==> src/rtl/hlpte_pkg.sv <==
// hlpte_pkg: shared widths, param-FSM states and command record for the HLPTE front end
package hlpte_pkg;
  localparam int PIX_W = 8;
  localparam int PACK = 4;
  localparam int MEM_DW = PIX_W * PACK;
  localparam int FRAME_PIX = 1024;
  localparam int NUM_FRAMES = 16;
  localparam int AW = 12;
  localparam int CW = $clog2(NUM_FRAMES * FRAME_PIX);
  typedef enum logic [1:0] {P_IDLE, P_SHIFT, P_ISSUE} pstate_t;
  typedef struct packed {
    logic [3:0] index;
    logic [3:0] mode;
    logic [4:0] qp;
  } cmd_t;
endpackage

==> src/rtl/hlpte_pixel_packer.sv <==
// hlpte_pixel_packer: packs 4 pixels per SRAM word, counts one 16-frame pattern, flags short bursts
module hlpte_pixel_packer
  import hlpte_pkg::*;
(
  input  logic              clk,
  input  logic              rst,
  input  logic              valid,
  input  logic [PIX_W-1:0]  data,
  output logic              mem_we,
  output logic [AW-1:0]     mem_addr,
  output logic [MEM_DW-1:0] mem_wdata,
  output logic              load_done,
  output logic              frames_ready,
  output logic              short_burst
);
  logic [CW-1:0] pix_cnt;
  logic [MEM_DW-PIX_W-1:0] lanes;
  logic full, take, last;
  assign take = valid && !full;
  assign last = take && &pix_cnt;
  // bursts always restart word-aligned, so shifting lanes in is the same as indexing by pix_cnt[1:0]
  always_ff @(posedge clk or posedge rst)
    if (rst) begin
      pix_cnt      <= '0;
      lanes        <= '0;
      full         <= 1'b0;
      mem_we       <= 1'b0;
      mem_addr     <= '0;
      mem_wdata    <= '0;
      load_done    <= 1'b0;
      frames_ready <= 1'b0;
      short_burst  <= 1'b0;
    end else begin
      mem_we       <= take && &pix_cnt[1:0];
      load_done    <= last;
      short_burst  <= !valid && |pix_cnt;
      full         <= valid && (full || last);
      frames_ready <= last ? 1'b1 : (take && ~|pix_cnt) ? 1'b0 : frames_ready;
      pix_cnt      <= take ? pix_cnt + 1'b1 : valid ? pix_cnt : '0;
      if (take) lanes <= {data, lanes[MEM_DW-PIX_W-1:PIX_W]};
      if (take && &pix_cnt[1:0]) begin
        mem_addr  <= pix_cnt[CW-1:2];
        mem_wdata <= {data, lanes};
      end
    end
endmodule

==> src/rtl/hlpte_input_loader.sv <==
// hlpte_input_loader: pixel-to-SRAM packer plus serial parameter-set deserialiser for the HLPTE core
module hlpte_input_loader
  import hlpte_pkg::*;
(
  input  logic              clk,
  input  logic              rst,
  input  logic              in_valid_data,
  input  logic [PIX_W-1:0]  data,
  input  logic              in_valid_param,
  input  logic [3:0]        index,
  input  logic              mode,
  input  logic [4:0]        QP,
  output logic              mem_we,
  output logic [AW-1:0]     mem_addr,
  output logic [MEM_DW-1:0] mem_wdata,
  output logic              load_done,
  output logic              cmd_valid,
  output logic [3:0]        cmd_index,
  output logic [3:0]        cmd_mode,
  output logic [4:0]        cmd_qp,
  output logic              err
);
  pstate_t state;
  cmd_t pend, cmd;
  logic [1:0] bit_cnt;
  logic prev_param, frames_ready, short_burst, start, accept, reject;
  hlpte_pixel_packer u_packer (
    .clk(clk), .rst(rst), .valid(in_valid_data), .data(data),
    .mem_we(mem_we), .mem_addr(mem_addr), .mem_wdata(mem_wdata),
    .load_done(load_done), .frames_ready(frames_ready), .short_burst(short_burst)
  );
  // a set is only recognised on the rising edge of its valid, so a rejected set stays ignored to its end
  assign start  = in_valid_param && !prev_param;
  assign accept = state == P_IDLE && start && frames_ready && !in_valid_data;
  assign reject = (state == P_IDLE && start && !accept) ||
                  (state == P_SHIFT && (!in_valid_param || in_valid_data));
  assign {cmd_index, cmd_mode, cmd_qp} = cmd;
  always_ff @(posedge clk or posedge rst)
    if (rst) begin
      state      <= P_IDLE;
      pend       <= '0;
      cmd        <= '0;
      bit_cnt    <= '0;
      prev_param <= 1'b0;
      cmd_valid  <= 1'b0;
      err        <= 1'b0;
    end else begin
      prev_param <= in_valid_param;
      cmd_valid  <= state == P_ISSUE;
      err        <= err || reject || short_burst;
      if (state == P_ISSUE) cmd <= pend;
      if (accept) begin
        pend    <= '{index: index, mode: {3'b000, mode}, qp: QP};
        bit_cnt <= 2'd1;
      end else if (state == P_SHIFT && !reject) begin
        pend.mode <= {pend.mode[2:0], mode};
        bit_cnt   <= bit_cnt + 2'd1;
      end
      state <= accept ? P_SHIFT :
               reject ? P_IDLE :
               (state == P_SHIFT && &bit_cnt) ? P_ISSUE :
               state == P_ISSUE ? P_IDLE : state;
    end
endmodule

==> config.mk <==
export PLATFORM = ihp-sg13g2
export DESIGN_NAME = hlpte_input_loader
export DESIGN_NICKNAME = d
export VERILOG_FILES = /design/src/rtl/hlpte_pkg.sv /design/src/rtl/hlpte_pixel_packer.sv /design/src/rtl/hlpte_input_loader.sv
export SDC_FILE = /design/constraint.sdc
export NUM_CORES = 1
export LEC_CHECK = 0
export BUFFER_PORTS_ARGS = -buffer_cell sg13g2_buf_4
export CORE_UTILIZATION = 35
export DETAILED_ROUTE_END_ITERATION = 16
export SETUP_SLACK_MARGIN = 0.5
export SLEW_MARGIN = 20
export SYNTH_ARGS = -nofsm -noshare
export SYNTH_HDL_FRONTEND = slang
export SYNTH_SLANG_ARGS = --single-unit
==> constraint.sdc <==
create_clock -name clk -period 4.9 [get_ports clk]
set_input_delay 0.98 -clock clk [delete_from_list [all_inputs] [get_ports clk]]
set_output_delay 0.98 -clock clk [all_outputs]
set_load 0.01 [all_outputs]
==> flow_metrics.env, run 1 <==
export IMPL_period_share=0.374
export IMPL_htreeDepth=5
export IMPL_synthCells=328
export IMPL_top_layer_used="Metal4"
export IMPL_min_path_type="reg -> reg"
export IMPL_path_cells="buf_4 > inv_1 > buf_1 > buf_1 > buf_1 > buf_1"
export IMPL_final_nets=500
export IMPL_grt_pass1_wl_um=22600
export IMPL_routed_via_density=5.86
export IMPL_synth_area_top_cells="dfrbpq_1 66%, mux2_1 20%, buf_16 2.0%"
export IMPL_route_metal4_wl_um=2
export IMPL_avgSynthCellArea_sq_um=27.2
export IMPL_syn2layout_area_growth_pct=29.5
export IMPL_dp_hpwl_um=10600
export IMPL_yosys_top_cells_count="120 x dfrbpq_1, 97 x mux2_1, 16 x nor2_1"
export IMPL_cts_tree="done"
export IMPL_arrival_ns=2.02
export IMPL_max_stage_delay_ns=0.25
export IMPL_crit_family="buffers and inverters"
export IMPL_wl_per_cell_um=29.6
export IMPL_yosysWarningCount=1
export IMPL_synth_main_ff_cell="dfrbpq_1"
export IMPL_cp_start_kind="input port"
export IMPL_critPathRequiredTime_ns=5.08
export IMPL_power_leakage_nw=923
export IMPL_die_h_um=195
export IMPL_clock_sinks=120
export IMPL_yosysMostFrequentCell="dfrbpq_1"
export IMPL_path_class="in -> async"
export IMPL_peakVddDrop_mv=2.65
export IMPL_cts_buffer_depth=3
export IMPL_clkLatencyLatePin_ns=0.36
export IMPL_port_buffers=82
export IMPL_synth_top_area_cell="dfrbpq_1"
export IMPL_crit_slowest_cell="buf_1"
export IMPL_syn_cell_area_sq_um=8930
export IMPL_dieArea_sq_um=37900
export IMPL_setup_viol=0
export IMPL_ys_seq_elements=120
export IMPL_finalMaxSlewViolations=0
export IMPL_drive_gt1_frac=0.283
export IMPL_grt_usage=0.0520
export IMPL_grt_setup_unrepaired="no"
export IMPL_syn_num_nets=350
export IMPL_synth_top_area_frac=0.658
export IMPL_drtPass1Iterations=4
export IMPL_taps=0
export IMPL_drv_fanout=1
export IMPL_hold_ws_ns=0.297
export IMPL_fp_coreArea_sq_um=24700
export IMPL_tightest_slew_ns=0.476
export IMPL_cap_violations=0
export IMPL_cts_resized=0
export IMPL_gp_congestion=0.504
export IMPL_power_density_nw_per_um2=276
export IMPL_post_route_util=0.468
export IMPL_crit_path_end_kind="async pin"
export IMPL_wl_metal3_um=6110
export IMPL_finalClockSkew_ns=0.00869
export IMPL_vias=2838
export IMPL_cts_clk_slew_worst_paths_ns=0.02
export IMPL_grt_antenna_before_repair=0
export IMPL_path_buf_inv=6
export IMPL_drc=0
export IMPL_violations="max-fanout violations"
export IMPL_hold_violations=0
export IMPL_initial_core_util=0.362
export IMPL_cts_hold_buffers=0
export IMPL_antenna_cells=0
export IMPL_die_x_um=195
export IMPL_grt_pass1_vias=3207
export IMPL_cts_root_buf="buf_8"
export IMPL_grt_max_degree=17
export IMPL_drt_wl_total_um=14300
export IMPL_relSlewSlack=0.810
export IMPL_crit_path_max_fanout=8
export IMPL_ant_nets=0
export IMPL_postCtsSetupBuffers=0
export IMPL_fin_crit_ns=1.83
export IMPL_drt_iter0_markers=101
export IMPL_wirelength_metal2_um=8230
export IMPL_rows=41
export IMPL_synth_cell_types=30
export IMPL_cts_buffers=49
export IMPL_run_status="finished, violations left"
export IMPL_globalRouteOverflowTotal=0
export IMPL_setup_tns_ns=0
export IMPL_fmax_mhz=546
export IMPL_ios=83
export IMPL_crit_top_cell="buf_1"
export IMPL_ys_seq_area_frac=0.658
[sequential cells by signal (all words and copies together) (netlist names), 2 cells and up]
register	count
cmd_mode	4
u_packer.mem_wdata	32
cmd_qp	5
bit_cnt	2
u_packer.mem_addr	12
pend	13
state	2
u_packer.lanes	24
u_packer.pix_cnt	14
cmd_index	4
[cells by family (layout without fill, tap and decap cells)]
group           count (synthesis)  count (layout)  synth area share
flops                         120             120             0.658
mux                            97              97             0.197
simple gates                   67              67            0.0729
buf+inv                        24             180            0.0435
xor+xnor                       12              12            0.0195
compound gates                  8               8           0.00914
[power breakdown]
part / internal [W] / total, W / switching (W)
registers: 0.00151 / 0.00157 / 0.0000602
clock network: 0.000970 / 0.00134 / 0.000371
logic: 0.000181 / 0.000273 / 0.0000918
total: 0.00266 / 0.00319 / 0.000523
[cell type report]
cell class,count,area [sq um]
Clock buffer,49,1500
Fill cell,1361,13100
Clock inverter,8,43.5
Inverter,8,43.5
Sequential cell,120,5880
Timing Repair Buffer,115,1430
Multi-Input combinational cell,184,2670
[cell usage in the layout (no fill, tap or decap)]
cell      count
nand2_1       7
nand3b_1      1
xor2_1        1
a21o_1        1
inv_1        16
buf_8        33
mux2_1       97
dfrbpq_1    120
nor2_1       16
nor4_1        4
nor4_2        3
nor2b_1       4
or2_1         1
buf_1        33
xnor2_1      11
nand2b_2      1
nand3_1       3
nor3_1        5
and2_1        8
buf_16       16
buf_4        82
nand4_1       5
a21oi_1       2
nand2b_1      3
or3_1         2
nor2_2        2
o21ai_1       4
or4_1         2
a221oi_1      1
[final timing paths]
kind,slack [ns],end,startpoint,depth (start not counted)
worst max-delay path,3.07,u_packer.mem_wdata[26],rst,6
worst min-delay path,0.30,err,u_packer.short_burst,1
worst max register to register,3.55,u_packer.pix_cnt[12],u_packer.pix_cnt[3],4
worst min register to register,0.30,err,u_packer.short_burst,1
max in group clk,3.11,u_packer.mem_wdata[15],in_valid_data,6
min in group asynchronous,0.89,cmd_qp[4],rst,2
[per-stage QoR]
| stage | power (W) | setup WS (ns) | cells | instance area [sq um] |
|---|---|---|---|---|
| floorplan | 0.00169 | 1.66 | 328 | 8930 |
| global placement | 0.00186 | 2.71 | 427 | 10000 |
| detailed placement | 0.00187 | 2.69 | 427 | 10000 |
| CTS | 0.00321 | 3.07 | 484 | 11600 |
| global route | 0.00329 | 3.01 | 484 | 11600 |
| finish | 0.00319 | 3.07 | 484 | 11600 |
[worst reg2reg max path, stage by stage, from the launching register on]
cell	delay (ns)
dfrbpq_1	0.24
nand4_1	0.44
or2_1	0.21
nor4_2	0.15
mux2_1	0.19
[metal layers]
metal	vias to the layer above	global-route usage
Metal1	1555	-
Metal2	1281	0.135
Metal3	2	0.0795
Metal4	0	0
Metal5	-	0
(Power assumes the default switching activity.)
==> inputs of run 2 (changes only) <==
==> constraint.sdc (replaced) <==
create_clock -name clk -period 1.55 [get_ports clk]
set_input_delay 0.31 -clock clk [delete_from_list [all_inputs] [get_ports clk]]
set_output_delay 0.31 -clock clk [all_outputs]
set_load 0.01 [all_outputs]
==> run 2 against run 1 <==
  * The flow still finishes with violations (max-fanout violations)
  * Count of clock-buffer cells in the layout is the same
  * Design area grew 2.6%
  * Via count grew 3.7%
  * Sequential share of layout area shrank 1.2 points
  * Routed wire length grew 1.8%
  * Worst setup slack lost 2.5 ns
  * Die area is the same
  * Utilization grew 1.2 points
  * Critical endpoint is now u_packer.frames_ready
  * Register-to-register slack lost 3.0 ns
  * Critical path depth shrank 1
==> flow_metrics.env, run 2 (synthesis gave the netlist of run 1 again) <==
export IMPL_run_status="finished, violations left"
export IMPL_violations="max-fanout violations"
export IMPL_power_density_nw_per_um2=850
export IMPL_p_clk_frac=0.419
export IMPL_crit_path_max_fanout=7
export IMPL_cap_violations=0
export IMPL_fp_coreArea_sq_um=24700
export IMPL_arrival_ns=1.25
export IMPL_routed_via_density=5.73
export IMPL_layout_common_cells="113 x dfrbpq_1, 97 x mux2_1, 85 x buf_4"
export IMPL_fin_crit_ns=1.01
export IMPL_hold_depth=1
export IMPL_path_class="reg -> reg"
export IMPL_drt_wl_total_um=14600
export IMPL_grt_max_degree=17
export IMPL_top_regs="u_packer.mem_wdata x32, u_packer.lanes x24, u_packer.pix_cnt x14"
export IMPL_antenna_cells=0
export IMPL_drv_fanout=1
export IMPL_clock_sinks=120
export IMPL_drtPass1Iterations=4
export IMPL_p_switching_w=0.00165
export IMPL_finalClockSkew_ns=0.00503
export IMPL_cts_clk_slew_worst_paths_ns=0.02
export IMPL_grt_pass1_vias=3248
export IMPL_grt_usage=0.0525
export IMPL_cts_root_buf="buf_8"
export IMPL_cts_buffers=49
export IMPL_seq_power_share=0.494
export IMPL_htreeDepth=5
export IMPL_hold_violations=0
export IMPL_grt_pass1_wl_um=22600
export IMPL_worstRegToRegCells=5
export IMPL_cts_tree="done"
export IMPL_swShare=0.164
export IMPL_r2r_slack_ns=0.54
export IMPL_setup_tns_ns=0
export IMPL_min_path_type="in -> reg"
export IMPL_grt_antenna_before_repair=0
export IMPL_critPathRequiredTime_ns=1.79
export IMPL_syn2layout_area_growth_pct=32.8
export IMPL_mostFrequentLayoutCell="dfrbpq_1"
export IMPL_dieArea_sq_um=37900
export IMPL_crit_path_end_kind="flip-flop"
export IMPL_die_x_um=195
export IMPL_cp_start_kind="flip-flop"
export IMPL_gp_congestion=0.503
export IMPL_rows=41
export IMPL_top_register="u_packer.mem_wdata"
export IMPL_taps=0
export IMPL_fmax_mhz=987
export IMPL_peakVddDrop_mv=8.47
export IMPL_period_share=0.654
export IMPL_power_leakage_nw=914
export IMPL_drive_gt1_frac=0.310
export IMPL_drc=0
export IMPL_wirelength_metal2_um=8380
export IMPL_route_metal4_wl_um=144
export IMPL_setup_viol=0
export IMPL_grt_setup_unrepaired="yes"
export IMPL_die_h_um=195
export IMPL_globalRouteOverflowTotal=0
export IMPL_relSlewSlack=0.890
export IMPL_largest_reg_flops=32
export IMPL_ant_nets=0
export IMPL_clkLatencyLatePin_ns=0.36
export IMPL_cellInternalPower_w=0.00843
export IMPL_ios=83
export IMPL_port_buffers=82
export IMPL_drt_iter0_markers=90
export IMPL_post_route_util=0.480
export IMPL_finalMaxSlewViolations=0
export IMPL_power_frac_comb=0.087
export IMPL_dp_hpwl_um=10900
export IMPL_vias=2942
export IMPL_wl_per_cell_um=28.5
export IMPL_wl_metal3_um=6090
export IMPL_final_nets=529
export IMPL_dpl_cell_area_sq_um=10100
export IMPL_final_area_sq_um=11900
export IMPL_initial_core_util=0.362
export IMPL_cts_buffer_depth=3
export IMPL_tightest_slew_ns=0.277
## run 2: changes by cell type in the layout (fill, tap and decap cells not counted), sizes merged
cell,previous run,this run
buf,164,193
## run 2: what timing repair did
item                                    4_1_cts  5_1_grt
endpoints found under the hold margin         0        0
hold buffers                                  0        0
endpoints found under the setup margin       52       55
resized for setup                             3        8
pin swaps                                     3        7
setup buffers                                 5       14
## run 2: layer usage
| metal | track usage | vias to the layer above | share of wire |
|---|---|---|---|
| Metal1 | - | 1608 | - |
| Metal2 | 0.139 | 1307 | 0.57 |
| Metal3 | 0.0783 | 27 | 0.42 |
| Metal4 | 0 | 0 | 0.0099 |
| Metal5 | 0 | - | 0 |
## run 2: area by class of cell
class | instances | area [sq um]
Clock inverter | 8 | 43.5
Clock buffer | 49 | 1500
Timing Repair Buffer | 144 | 1710
Sequential cell | 120 | 5890
Multi-Input combinational cell | 184 | 2670
Inverter | 8 | 49.0
Fill cell | 1327 | 12800
## run 2: worst max-delay path: stages (launching register included)
cell and delay (ns):
dfrbpq_1 0.26, nand3_1 0.12, buf_4 0.11, nor4_2 0.14, nor2b_1 0.17, nand2b_1 0.09
## run 2: path summary, 6_finish.rpt
path,from,endpoint
hold reg to reg,u_packer.short_burst,err
setup reg to reg,u_packer.pix_cnt[6],u_packer.frames_ready
setup / recovery,u_packer.pix_cnt[6],u_packer.frames_ready
min in group asynchronous,rst,u_packer.mem_wdata[16]
max in group asynchronous,rst,u_packer.mem_addr[0]
hold / removal,in_valid_param,prev_param
## run 2: metrics by stage
stage	total power (W)	hold slack (ns)	std cells	worst slack, ns
floorplan	0.00531	0.278	328	0.512
global placement	0.00590	0.293	437	0.309
detailed placement	0.00591	0.290	437	0.275
CTS	0.0102	0.0399	499	0.486
global route	0.0104	0.0282	513	0.463
finish	0.0101	0.0540	513	0.537
## run 2: power by group through the flow
stage	Sequential (W)	Combinational, W	Clock [W]
after detailed placement	0.00501	0.000900	0
after CTS	0.00499	0.000902	0.00426
after global placement	0.00501	0.000888	0
after global routing	0.00502	0.000952	0.00442
after floorplan	0.00500	0.000313	0
final	0.00498	0.000879	0.00423
